===== config.mk =====
export PLATFORM = ihp-sg13g2
export DESIGN_NAME = uart_rx_core
export DESIGN_NICKNAME = d
export VERILOG_FILES = /design/src/rtl/uart_pkg.sv /design/src/rtl/uart_sync2.sv /design/src/rtl/uart_rx_core.sv
export SDC_FILE = /design/constraint.sdc
export NUM_CORES = 1
export LEC_CHECK = 0
export BUFFER_PORTS_ARGS = -buffer_cell sg13g2_buf_2
export CAP_MARGIN = 20
export CORE_AREA = 35 35 131 105
export CTS_CLUSTER_DIAMETER = 30
export CTS_CLUSTER_SIZE = 8
export DETAILED_ROUTE_END_ITERATION = 8
export DIE_AREA = 0 0 166 140
export PLACE_DENSITY = 0.76
export RECOVER_POWER = 25
export SLEW_MARGIN = 20
export SYNTH_ARGS = -nofsm -noshare
export SYNTH_HDL_FRONTEND = slang
export SYNTH_SLANG_ARGS = --single-unit
export TNS_END_PERCENT = 1

===== constraint.sdc =====
create_clock -name clk -period 1.8 [get_ports clk]
set_clock_uncertainty 0.15 [all_clocks]
set_input_delay 0 -clock clk [delete_from_list [all_inputs] [get_ports clk]]
set_output_delay 0 -clock clk [all_outputs]
set_load 0.05 [all_outputs]

===== src/rtl/uart_pkg.sv =====
// uart_pkg: definitions shared by the UART receiver and the future
// transmitter.
//   uart_state_e : receiver FSM state encoding
//   PAR_*        : parity_mode encodings (2'b11 is treated as none)
package uart_pkg;

  typedef enum logic [2:0] {
    ST_IDLE      = 3'd0,
    ST_START     = 3'd1,
    ST_DATA      = 3'd2,
    ST_PARITY    = 3'd3,
    ST_STOP      = 3'd4,
    ST_WAIT_HIGH = 3'd5
  } uart_state_e;

  localparam logic [1:0] PAR_NONE = 2'b00;
  localparam logic [1:0] PAR_EVEN = 2'b01;
  localparam logic [1:0] PAR_ODD  = 2'b10;

endpackage


===== src/rtl/uart_sync2.sv =====
// uart_sync2: two-flop synchroniser for the asynchronous serial line.
// Both flops reset to 1 so an idle line never looks like a start bit.
//   clk   in  system clock
//   rst_n in  synchronous active-low reset
//   d     in  asynchronous input
//   q     out synchronised output (2-cycle latency)
module uart_sync2 (
  input  logic clk,
  input  logic rst_n,
  input  logic d,
  output logic q
);

  logic meta_q, meta_d;
  logic sync_q, sync_d;

  always_comb begin
    meta_d = d;
    sync_d = meta_q;
  end

  always_ff @(posedge clk) begin
    if (!rst_n) begin
      meta_q <= 1'b1;
      sync_q <= 1'b1;
    end else begin
      meta_q <= meta_d;
      sync_q <= sync_d;
    end
  end

  assign q = sync_q;

endmodule


===== src/rtl/uart_rx_core.sv =====
// uart_rx_core: oversampling UART receiver with false-start rejection,
// optional parity, 1/2 stop bits, framing/overrun detection and a
// valid/ready output handshake.
// Build option: define UART_RX_PARITY_EN to include the PARITY state and
// parity check; otherwise parity_mode is ignored and parity_err is 0.
// Ports:
//   clk, rst_n        clock, synchronous active-low reset
//   rx_clk_en         oversample tick (OVERSAMPLE per bit)
//   rx                serial line, idle high, LSB first
//   rx_en             receiver enable (low aborts frame, forces IDLE)
//   parity_mode       00 none, 01 even, 10 odd, 11 none
//   data_out          received word, held while data_valid
//   data_valid/ready  output handshake
//   parity_err        parity mismatch for held word
//   frame_err         low stop bit for held word
//   overrun_err       one-cycle pulse when a word is dropped
//   busy              FSM not in IDLE
module uart_rx_core
  import uart_pkg::*;
#(
  parameter int unsigned DATA_BITS  = 8,
  parameter int unsigned OVERSAMPLE = 16,
  parameter int unsigned STOP_BITS  = 1
) (
  input  logic                 clk,
  input  logic                 rst_n,
  input  logic                 rx_clk_en,
  input  logic                 rx,
  input  logic                 rx_en,
  input  logic [1:0]           parity_mode,
  output logic [DATA_BITS-1:0] data_out,
  output logic                 data_valid,
  input  logic                 data_ready,
  output logic                 parity_err,
  output logic                 frame_err,
  output logic                 overrun_err,
  output logic                 busy
);

  localparam int unsigned CW = $clog2(OVERSAMPLE);
  localparam int unsigned BW = $clog2(DATA_BITS + 1);
  localparam logic [CW-1:0] HALF_M1   = CW'(OVERSAMPLE / 2 - 1);
  localparam logic [CW-1:0] FULL_M1   = CW'(OVERSAMPLE - 1);
  localparam logic [BW-1:0] LAST_BIT  = BW'(DATA_BITS - 1);
  localparam logic [BW-1:0] LAST_STOP = BW'(STOP_BITS - 1);

  logic rx_s;

  uart_sync2 u_sync (
    .clk   (clk),
    .rst_n (rst_n),
    .d     (rx),
    .q     (rx_s)
  );

  uart_state_e          state_q, state_d;
  logic [CW-1:0]        cnt_q, cnt_d;
  logic [BW-1:0]        bitpos_q, bitpos_d;
  logic [DATA_BITS-1:0] shreg_q, shreg_d;
  logic                 ferr_acc_q, ferr_acc_d;
  logic [DATA_BITS-1:0] data_out_q, data_out_d;
  logic                 data_valid_q, data_valid_d;
  logic                 frame_err_q, frame_err_d;
  logic                 overrun_err_q, overrun_err_d;
  logic                 deliver;
  logic                 accept;
`ifdef UART_RX_PARITY_EN
  logic                 perr_acc_q, perr_acc_d;
  logic                 parity_err_q, parity_err_d;
  logic                 par_on;

  assign par_on = (parity_mode == PAR_EVEN) || (parity_mode == PAR_ODD);
`else
  logic                 unused_parity_mode;

  assign unused_parity_mode = ^parity_mode;
`endif

  always_comb begin
    state_d    = state_q;
    cnt_d      = cnt_q;
    bitpos_d   = bitpos_q;
    shreg_d    = shreg_q;
    ferr_acc_d = ferr_acc_q;
    deliver    = 1'b0;
`ifdef UART_RX_PARITY_EN
    perr_acc_d = perr_acc_q;
`endif

    if (!rx_en) begin
      state_d  = ST_IDLE;
      cnt_d    = '0;
      bitpos_d = '0;
    end else if (rx_clk_en) begin
      case (state_q)
        ST_IDLE: begin
          // The first low sample already counts as tick 0 of the start bit.
          if (!rx_s) begin
            state_d    = ST_START;
            cnt_d      = CW'(1);
            ferr_acc_d = 1'b0;
`ifdef UART_RX_PARITY_EN
            perr_acc_d = 1'b0;
`endif
          end
        end
        ST_START: begin
          if (rx_s) begin
            state_d = ST_IDLE;
            cnt_d   = '0;
          end else if (cnt_q == HALF_M1) begin
            state_d  = ST_DATA;
            cnt_d    = '0;
            bitpos_d = '0;
          end else begin
            cnt_d = cnt_q + CW'(1);
          end
        end
        ST_DATA: begin
          if (cnt_q == FULL_M1) begin
            cnt_d            = '0;
            shreg_d[bitpos_q] = rx_s;
            if (bitpos_q == LAST_BIT) begin
              bitpos_d = '0;
`ifdef UART_RX_PARITY_EN
              state_d  = par_on ? ST_PARITY : ST_STOP;
`else
              state_d  = ST_STOP;
`endif
            end else begin
              bitpos_d = bitpos_q + BW'(1);
            end
          end else begin
            cnt_d = cnt_q + CW'(1);
          end
        end
`ifdef UART_RX_PARITY_EN
        ST_PARITY: begin
          if (cnt_q == FULL_M1) begin
            cnt_d      = '0;
            perr_acc_d = ((^shreg_q) ^ rx_s) != (parity_mode == PAR_ODD);
            state_d    = ST_STOP;
          end else begin
            cnt_d = cnt_q + CW'(1);
          end
        end
`endif
        ST_STOP: begin
          if (cnt_q == FULL_M1) begin
            cnt_d = '0;
            if (!rx_s) ferr_acc_d = 1'b1;
            if (bitpos_q == LAST_STOP) begin
              bitpos_d = '0;
              deliver  = 1'b1;
              state_d  = rx_s ? ST_IDLE : ST_WAIT_HIGH;
            end else begin
              bitpos_d = bitpos_q + BW'(1);
            end
          end else begin
            cnt_d = cnt_q + CW'(1);
          end
        end
        ST_WAIT_HIGH: begin
          if (rx_s) state_d = ST_IDLE;
        end
        default: begin
          state_d = ST_IDLE;
          cnt_d   = '0;
        end
      endcase
    end
  end

  // Delivery sees this cycle's acceptance, so a word arriving in the same
  // cycle the previous one is taken is loaded rather than dropped.
  always_comb begin
    accept        = data_valid_q && data_ready;
    data_out_d    = data_out_q;
    data_valid_d  = data_valid_q;
    frame_err_d   = frame_err_q;
    overrun_err_d = 1'b0;
`ifdef UART_RX_PARITY_EN
    parity_err_d  = parity_err_q;
`endif

    if (accept) begin
      data_valid_d = 1'b0;
      frame_err_d  = 1'b0;
`ifdef UART_RX_PARITY_EN
      parity_err_d = 1'b0;
`endif
    end

    if (deliver) begin
      if (!data_valid_q || accept) begin
        data_out_d   = shreg_q;
        data_valid_d = 1'b1;
        frame_err_d  = ferr_acc_d;
`ifdef UART_RX_PARITY_EN
        parity_err_d = perr_acc_q;
`endif
      end else begin
        overrun_err_d = 1'b1;
      end
    end
  end

  always_ff @(posedge clk) begin
    if (!rst_n) begin
      state_q       <= ST_IDLE;
      cnt_q         <= '0;
      bitpos_q      <= '0;
      shreg_q       <= '0;
      ferr_acc_q    <= 1'b0;
      data_out_q    <= '0;
      data_valid_q  <= 1'b0;
      frame_err_q   <= 1'b0;
      overrun_err_q <= 1'b0;
`ifdef UART_RX_PARITY_EN
      perr_acc_q    <= 1'b0;
      parity_err_q  <= 1'b0;
`endif
    end else begin
      state_q       <= state_d;
      cnt_q         <= cnt_d;
      bitpos_q      <= bitpos_d;
      shreg_q       <= shreg_d;
      ferr_acc_q    <= ferr_acc_d;
      data_out_q    <= data_out_d;
      data_valid_q  <= data_valid_d;
      frame_err_q   <= frame_err_d;
      overrun_err_q <= overrun_err_d;
`ifdef UART_RX_PARITY_EN
      perr_acc_q    <= perr_acc_d;
      parity_err_q  <= parity_err_d;
`endif
    end
  end

  assign data_out    = data_out_q;
  assign data_valid  = data_valid_q;
  assign frame_err   = frame_err_q;
  assign overrun_err = overrun_err_q;
  assign busy        = (state_q != ST_IDLE);
`ifdef UART_RX_PARITY_EN
  assign parity_err  = parity_err_q;
`else
  assign parity_err  = 1'b0;
`endif

endmodule


==> results.yml, run 1 <==
run_status:
  outcome: "finished, final reports clean"
floorplanning:
  rows: 17
  io_pins: 21
  start_util_pct: 55.5
  fp.dieArea_um2: 23200
  die_w_um: 166
  num_tap_cells: 0
  die_h_um: 140
  coreArea_um2: 6140
global_route:
  grt_max_degree: 9
  grt_remaining_overflow: 0
  antenna_found_initial: 0
  grt_pass1_vias: 1629
  grt_pass1_wl_um: 10100
  grt.total_usage_pct: 3.75
sta:
  fin_crit_ns: 1.55
  rsz0062_at_grt: "no"
  setup_violations: 0
  whs_ns: 0.117
  drv_slew: 0
  worst_slack_ns: 0.250
  max_slew_margin_pct: 88.2
  fin_setup_tns_ns: 0
  max_freq_mhz: 645
  fin_crit_sh_pct: 86.1
  drv_fanout: 0
  worstMarginPinSlew_ns: 0.297
  hold_viol: 0
placement:
  place_area_um2: 3780
  dp_cells: 258
  hpwl_um: 4630
  place_ws_ns: 0.293
  numPortBuffers: 17
  gp_congestion: 0.481
clock_network:
  htree_levels: 3
  clock_latency_ns: 0.23
  cts_setup_buffers: 0
  clk_path_buf_depth: 2
  cts_tree: "done"
  cts_sinks: 33
  numCtsBuffers: 9
  path_clk_slew_ns: 0.04
  cts.root.buffer_cell: "buf_4"
cells_and_area:
  n_antenna_cell: 0
  area_growth_pct: 17.6
  layout.nets: 282
  layout-drive-gt1-share_pct: 7.89
  final_cell_area_um2: 4010
  utilization_pct: 65.3
  n_fill_cell: 313
  final_cells: 279
detailed_routing:
  wl_per_cell_um: 22.3
  viasPerCell: 5.84
  drt-pass1-iter-count: 4
  routed-via-count: 1628
  ant_nets: 0
  drtIter0Drc: 96
  drt-total-wl_um: 6210
  drc: 0
critical_path:
  cp-end-kind: "register"
  critPathKind: "register to register"
  arrival_ns: 1.51
  start_kind: "register"
  cp_max_fo: 6
  cp.required_ns: 1.76
logic_synthesis:
  post_synth_num_cell_types: 34
  mappedNetlistArea_um2: 3410
  yosys.area_share.simple_pct: 28.0
  synth_compound_area_share_pct: 11.4
  synth_warnings: 1
  synth_seq_cells: 33
  synth_comb_area_leader: "simple AND/OR/NAND/NOR gates"
  synthXorXnorAreaFrac_pct: 0.426
  seq_area_frac_synth_pct: 47.4
  synthMuxAreaShare_pct: 7.98
  netlist_instances: 210
  syn_avg_cell_area_um2: 16.2
power_and_ir_drop:
  leakagePower_nw: 150
  vdd_drop_max_v: 0.00271
  power_mw: 1.42
  cellPowerDensity_nw_per_um2: 354
flow_run:
  drv_cap: 0
worst_hold_path:
  hold_path_class: "register to register"
==> synth_stat cells (all sizes together) <==
master	count	area [µm²]
or2	3	27.2
xor2	1	14.5
nand3b	1	12.7
nand2	16	120
a221oi	5	72.6
nor4	1	21.8
a22oi	1	10.8
or3	5	63.5
and2	20	181
inv	10	56.2
and4	4	59.9
or4	2	29.0
o21ai	16	145
nand4	9	98.0
a21o	2	25.4
buf	11	90.7
nor2	10	72.6
nand2b	7	63.5
and3	1	12.7
dfrbpq	33	1620
mux2	15	272
nor2b	2	21.8
nor3	6	61.7
tielo	1	7.26
tiehi	1	7.26
nand3	12	109
a21oi	15	136
==> worst max-delay path, cell delays in order (launching register included) <==
cell and delay (ns):
dfrbpq_1 0.24, buf_1 0.16, buf_1 0.15, xor2_1 0.17
nand3_1 0.11, a21oi_1 0.20, mux2_1 0.21, nor2_1 0.05
==> worst paths after layout <==
path                  from     endpoint  slack, ns  cells past startpoint
max             state_q[2]  bitpos_q[0]       0.25                      7
min          u_sync.meta_q     u_sync.q       0.12                      1
max reg2reg     state_q[2]  bitpos_q[0]       0.25                      7
min reg2reg  u_sync.meta_q     u_sync.q       0.12                      1
==> per-layer routing <==
layer / vias up / routed length (µm) / global-route usage [%] / part of all wire [%]
Metal5: - / 19 / 0 / 0.31
Metal4: 2 / 200 / 0 / 3.2
Metal3: 41 / 2780 / 6.24 / 45
Metal2: 715 / 3210 / 9.07 / 52
Metal1: 870 / - / - / -
==> flip-flops by register name, indices dropped and copies added (netlist names) <==
register	count
u_sync.q	1
state_q	3
u_sync.meta_q	1
cnt_q	4
overrun_err	1
shreg_q	8
data_out	8
frame_err	1
ferr_acc_q	1
bitpos_q	4
data_valid	1
==> logic make-up after synthesis <==
logic type | count (synthesis)
buffers and inverters | 21
other | 2
AOI/OAI and AO/OA | 39
xor gates and xnor gates | 1
DFF | 33
and+or+nand+nor | 99
muxes | 15
==> cell usage in the layout (no fill, tap or decap), drive strengths merged <==
cell type,count
and2,20
nor2b,2
nor3,6
and4,4
mux2,15
a21oi,15
a22oi,1
nor4,1
or4,2
nand4,9
nand3,12
o21ai,16
a21o,2
dlygate4sd3,5
and3,1
nand2b,7
nor2,10
tielo,1
nand3b,1
buf,36
or2,3
tiehi,33
or3,5
nand2,16
dfrbpq,33
xor2,1
a221oi,5
inv,17
==> where the power goes <==
| group | internal (mW) | switching [mW] |
|---|---|---|
| clock | 0.194 | 0.184 |
| sequential | 0.989 | 0.00150 |
| combinational | 0.0166 | 0.0334 |
| total | 1.20 | 0.219 |
==> final cells by class <==
type	instances	area, µm²	area share, %
sequential	33	1620	40.3
timing repair buffer	32	290	7.24
multi-input combinational	154	1630	40.7
tie	34	247	6.15
inverter	10	56.2	1.40
clock buffer	9	131	3.26
clock inverter	7	38.1	0.950
==> timing repair <==
| action | in CTS | in global routing |
|---|---|---|
| resized for setup | 0 | 0 |
| hold buffers | 5 | 0 |
| endpoints found under the hold margin | 13 | 0 |
Power figures use the tool's default switching activity.
==> inputs of run 2 (changes only) <==
--- a/config.mk
+++ b/config.mk
@@ -5,14 +5,14 @@
 export SDC_FILE = /design/constraint.sdc
 export NUM_CORES = 1
 export LEC_CHECK = 0
+export ABC_AREA = 1
 export BUFFER_PORTS_ARGS = -buffer_cell sg13g2_buf_2
 export CAP_MARGIN = 20
-export CORE_AREA = 35 35 131 105
-export CTS_CLUSTER_DIAMETER = 30
+export CORE_AREA = 35 35 130 105
 export CTS_CLUSTER_SIZE = 8
 export DETAILED_ROUTE_END_ITERATION = 8
-export DIE_AREA = 0 0 166 140
-export PLACE_DENSITY = 0.76
+export DIE_AREA = 0 0 165 140
+export PLACE_DENSITY = 0.75
 export RECOVER_POWER = 25
 export SLEW_MARGIN = 20
 export SYNTH_ARGS = -nofsm -noshare
==> run 2 against run 1 <==
Against the previous run:
- area after synthesis fell by 1.6%
- die area decreased by 0.60%
- sequential power increased by 0.6%
- setup slack worse by 0.13 ns
- sequential cell count unchanged
- hold slack better by 0.0014 ns
- register-to-register slack worse by 0.13 ns
- critical path type unchanged
- highest routed layer is now Metal4
==> results.yml, run 2 <==
logic_synthesis:
  post_synth_num_cell_types: 22
  yosysMostFrequentCell: "nand2_1"
  ys.flop_type: "dfrbpq_1"
  synth_largest_area_cell: "dfrbpq_1"
  synth_seq_cells: 33
  mappedNetlistArea_um2: 3350
  synth_commonest_cells: "nand2_1 (45), nor2_1 (36), dfrbpq_1 (33)"
  synth_top_area_share_pct: 48.2
  syn_avg_cell_area_um2: 14.1
  synth_warnings: 1
  netlist_instances: 238
  seq_area_frac_synth_pct: 48.2
  synth.area.top_cells: "dfrbpq_1 (48%), nand2_1 (9.7%), nor2_1 (7.8%), a21oi_1 (5.7%), nor3_2 (4.4%)"
power_and_ir_drop:
  vdd_drop_max_v: 0.00312
  cellPowerDensity_nw_per_um2: 360
  power_mw: 1.45
  leakagePower_nw: 142
placement:
  numPortBuffers: 17
  gp_congestion: 0.479
  hpwl_um: 4570
sta:
  fin_crit_ns: 1.68
  setup_violations: 0
  worstMarginPinSlew_ns: 0.275
  rsz0062_at_grt: "no"
  hold_viol: 0
  drv_fanout: 0
  max_slew_margin_pct: 89.1
  fin_crit_sh_pct: 93.1
  drv_slew: 0
  max_freq_mhz: 597
  fin_setup_tns_ns: 0
  whs_ns: 0.119
cells_and_area:
  area_growth_pct: 19.9
  n_antenna_cell: 0
  layout.nets: 314
  final_common_cell: "nand2_1"
  mostFrequentLayoutCells: "nand2_1 (45), nor2_1 (36), dfrbpq_1 (33), tiehi (33), inv_1 (28)"
  n_fill_cell: 330
  layout-drive-gt1-share_pct: 13.2
critical_path:
  cp-end-kind: "register"
  arrival_ns: 1.63
  cp_max_fo: 5
  cp.required_ns: 1.75
  cp_cell_sequence: "nor2_2, nand2_2, nand2_1, a21oi_1, nand3_1, nand2_1, a21oi_1, dlygate4sd3_1"
  crit_slowest_cell: "dlygate4sd3_1"
  start_kind: "register"
  slowest_delay_ns: 0.38
  critPathKind: "register to register"
clock_network:
  cts_tree: "done"
  clock_latency_ns: 0.22
  path_clk_slew_ns: 0.04
  clk_path_buf_depth: 2
  htree_levels: 3
  cts.root.buffer_cell: "buf_4"
  cts_sinks: 33
  numCtsBuffers: 9
worst_hold_path:
  hold_path_class: "register to register"
floorplanning:
  die_h_um: 140
  die_w_um: 165
  coreArea_um2: 6080
  num_tap_cells: 0
  fp.dieArea_um2: 23100
  io_pins: 21
  start_util_pct: 55.2
  rows: 17
run_status:
  outcome: "finished, final reports clean"
global_route:
  antenna_found_initial: 0
  grt_remaining_overflow: 0
  grt_max_degree: 9
  grt_pass1_vias: 1640
  grt.total_usage_pct: 3.57
  grt_pass1_wl_um: 9410
detailed_routing:
  viasPerCell: 5.17
  drc: 0
  routed-via-count: 1608
  ant_nets: 0
  wl_per_cell_um: 18.7
  drt-total-wl_um: 5830
  drtIter0Drc: 93
  drt-pass1-iter-count: 4
flow_run:
  drv_cap: 0
[run 2: cell types whose count changed after synthesis, moves of 6 or more]
| cell | change |
|---|---|
| nor3_2 | +8 |
| nor2b_1 | +7 |
| inv_1 | +12 |
| nor2_1 | +26 |
| nand2_2 | +6 |
| a21oi_1 | +6 |
| nand4_1 | -8 |
| mux2_1 | -15 |
| nor2_2 | +6 |
| nand2_1 | +30 |
| o21ai_1 | -6 |
| and2_1 | -20 |
| nor3_1 | +9 |
[run 2: metrics by stage]
stage / util, % / std cells / instance area (µm²) / setup slack [ns]
2_1_floorplan: - / 270 / 3590 / 0.475
3_3_place_gp: 61.4 / 287 / 3730 / 0.292
3_5_place_dp: 61.4 / 287 / 3730 / 0.251
4_1_cts: 66.3 / 311 / 4030 / 0.0702
5_1_grt: 66.1 / 311 / 4020 / 0.00198
6_report: 66.1 / 311 / 4020 / 0.124
[run 2: cell type report]
cell class	count	area, µm²	share of cell area (%)
clock buffers	9	131	3.25
clock inverters	7	38.1	0.948
inverters	24	147	3.66
multi-input cells	174	1540	38.3
flip-flops and latches	33	1620	40.2
tie cells	34	247	6.14
repair buffers	30	301	7.49
[run 2: path summary, 6_finish.rpt]
path,from,to,slack [ns],cells past startpoint
max,state_q[0],bitpos_q[1],0.12,8
min,u_sync.meta_q,u_sync.q,0.12,1
max reg2reg,state_q[0],bitpos_q[1],0.12,8
min reg2reg,u_sync.meta_q,u_sync.q,0.12,1
[run 2: power by group]
part,internal [mW],switching (mW)
Sequential,0.992,0.00374
Combinational,0.0261,0.0520
Clock,0.195,0.179
Total,1.21,0.235
[run 2: timing repair]
item / CTS / global route
setup buffers: 0 / 0
hold buffers: 8 / 0
endpoints found under the hold margin: 23 / 0
resized for setup: 0 / 1
endpoints found under the setup margin: 0 / 1
[run 2: kinds of logic (layout without fill, tap and decap cells)]
logic type | count (synthesis) | in the layout | share of synthesized area [%]
xor gates and xnor gates | 1 | 1 | 0.433
AOI/OAI and AO/OA | 31 | 31 | 8.39
buffers and inverters | 29 | 70 | 5.68
DFF | 33 | 33 | 48.2
other | 2 | 34 | 0.433
and+or+nand+nor | 142 | 142 | 36.9
[run 2: layer usage]
layer	track usage (%)	routed length, µm	vias up
Metal3	6.18	2770	18
Metal2	8.28	3010	688
Metal1	-	-	902
Metal4	0	54	0
Metal5	0	0	-
[run 2: critical path, delay by kind of cell, from the launching register on]
kind | cells | cell delay, ns
AO/OA/AOI/OAI | 2 | 0.18
buffers and inverters | 1 | 0.38
flip-flops | 1 | 0.27
AND/OR/NAND/NOR | 5 | 0.58
==> inputs of run 3 (changes only) <==
--- a/config.mk
+++ b/config.mk
@@ -6,7 +6,7 @@
 export NUM_CORES = 1
 export LEC_CHECK = 0
 export ABC_AREA = 1
-export BUFFER_PORTS_ARGS = -buffer_cell sg13g2_buf_2
+export BUFFER_PORTS_ARGS = -buffer_cell sg13g2_buf_1
 export CAP_MARGIN = 20
 export CORE_AREA = 35 35 130 105
 export CTS_CLUSTER_SIZE = 8
==> run 3 against run 2 <==
Against the previous run:
- non-clock buffer count shrank 1
- combinational power shrank 2%
- final cell count shrank 0.32%
- routed wire length grew 1.8%
- first-iteration DRC count shrank 13%
- final area shrank 0.86%
- maximum frequency grew 8.0%
- critical endpoint is now data_out[5]
- highest routed layer is now Metal5
==> results.yml, run 3 (synthesis results as in run 2) <==
run_status:
  outcome: "finished, final reports clean"
detailed_routing:
  drt-pass1-iter-count: 4
  routed-via-count: 1598
  drc: 0
  drtIter0Drc: 81
  wl_per_cell_um: 19.1
  drt-total-wl_um: 5940
  viasPerCell: 5.15
  ant_nets: 0
power_and_ir_drop:
  pwr-share-comb_pct: 5.3
  cellPowerDensity_nw_per_um2: 365
  vdd_drop_max_v: 0.00306
  switchingPower_mw: 0.243
  clkPwrFrac_pct: 26.3
  swShare_pct: 16.7
  power_mw: 1.45
  leakagePower_nw: 147
  p_int_mw: 1.21
  seqPwrFrac_pct: 68.4
clock_network:
  cts-resized-gates: 0
  postCtsHoldBufs: 7
  path_clk_slew_ns: 0.04
  htree_levels: 3
  clock_latency_ns: 0.23
  cts_setup_buffers: 0
  cts_sinks: 33
  cts.root.buffer_cell: "buf_4"
  clk_path_buf_depth: 2
  numCtsBuffers: 9
  cts_tree: "done"
worst_hold_path:
  min_delay_worst_endpoint: "u_sync.q"
  min_delay_path_depth: 1
  hold_path_class: "register to register"
  hp-start: "u_sync.meta_q"
cells_and_area:
  n_antenna_cell: 0
  mostFrequentLayoutCells: "nand2_1 (45), nor2_1 (36), dfrbpq_1 (33), tiehi (33), inv_1 (28)"
  n_fill_cell: 314
  layout-drive-gt1-share_pct: 11.0
  multi_input_area_um2: 1530
  area_growth_pct: 18.8
  layout.nets: 313
  regArea_um2: 1620
  final_common_cell: "nand2_1"
  utilization_pct: 65.6
critical_path:
  arrival_ns: 1.50
  slowest_delay_ns: 0.27
  cp_cell_sequence: "nor2_2, nand3_1, nor3_2, nand3_1, buf_1, nor2_1, nor3_2"
  crit_slowest_cell: "nand3_1"
  r2r_start: "bitpos_q[1]"
  cp_top_family: "simple AND/OR/NAND/NOR gates"
  cp-end-kind: "register"
  path_buf_inv: 1
  reg2reg_slack_ns: 0.25
  r2r_cells: 7
  cp.required_ns: 1.75
  cp_max_fo: 8
  start_kind: "register"
  critPathKind: "register to register"
  rr_endpoint: "data_out[5]"
sta:
  drv_slew: 0
  max_slew_margin_pct: 89.4
  fin_crit_sh_pct: 86.2
  fin_setup_tns_ns: 0
  worstMarginPinSlew_ns: 0.267
  fin_crit_ns: 1.55
  max_freq_mhz: 644
  drv_fanout: 0
  rsz0062_at_grt: "no"
  hold_viol: 0
  setup_violations: 0
global_route:
  grt_pass1_vias: 1614
  grt_max_degree: 9
  antenna_found_initial: 0
  grt_remaining_overflow: 0
  grt.total_usage_pct: 3.65
  grt_pass1_wl_um: 9660
floorplanning:
  rows: 17
  die_h_um: 140
  io_pins: 21
  die_w_um: 165
  start_util_pct: 55.2
  fp.dieArea_um2: 23100
  num_tap_cells: 0
  coreArea_um2: 6080
placement:
  gp_congestion: 0.479
  hpwl_um: 4630
  numPortBuffers: 17
flow_run:
  drv_cap: 0
## run 3: cell types whose count changed in the layout (fill, tap and decap cells not counted)
cell / change
nor3_1: +1
dlygate4sd3_1: -1
buf_2: -6
nor3_2: -1
buf_1: +6
## run 3: cell type report
cell class,instances,area share (%)
flip-flops and latches,33,40.6
multi-input cells,174,38.4
repair buffers,29,6.88
tie cells,34,6.19
inverters,24,3.69
clock buffers,9,3.28
clock inverters,7,0.956
## run 3: per-layer routing
| layer | global-route usage, % | wire length (µm) |
|---|---|---|
| Metal5 | 0 | 3 |
| Metal4 | 0 | 59 |
| Metal3 | 6.28 | 2820 |
| Metal2 | 8.52 | 3050 |
## run 3: worst max-delay path by stage
stage	startpoint	to	slack, ns	depth (start not counted)
floorplan	state_q[1]	cnt_q[3]	0.47	9
global placement	bitpos_q[1]	data_out[5]	0.30	7
detailed placement	bitpos_q[1]	data_out[5]	0.27	7
CTS	bitpos_q[1]	data_out[7]	0.25	8
global route	state_q[1]	data_out[7]	0.12	8
finish	bitpos_q[1]	data_out[5]	0.25	7
## run 3: power by group through the flow
stage | combinational [mW] | clock [mW] | sequential, mW
2_1_floorplan | 0.0519 | 0 | 1.01
6_report | 0.0765 | 0.383 | 0.995
3_3_place_gp | 0.0663 | 0 | 1.01
4_1_cts | 0.0749 | 0.396 | 0.995
3_5_place_dp | 0.0670 | 0 | 1.01
5_1_grt | 0.0857 | 0.424 | 0.995
## run 3: per-stage QoR
stage               worst slack, ns  area, µm²  hold slack, ns  cells
floorplan                     0.475       3590         -0.0532    270
global placement              0.295       3700         0.00673    287
detailed placement            0.272       3700         0.00987    287
CTS                           0.246       3980           0.124    310
global route                  0.121       3980           0.126    310
finish                        0.248       3980           0.120    310
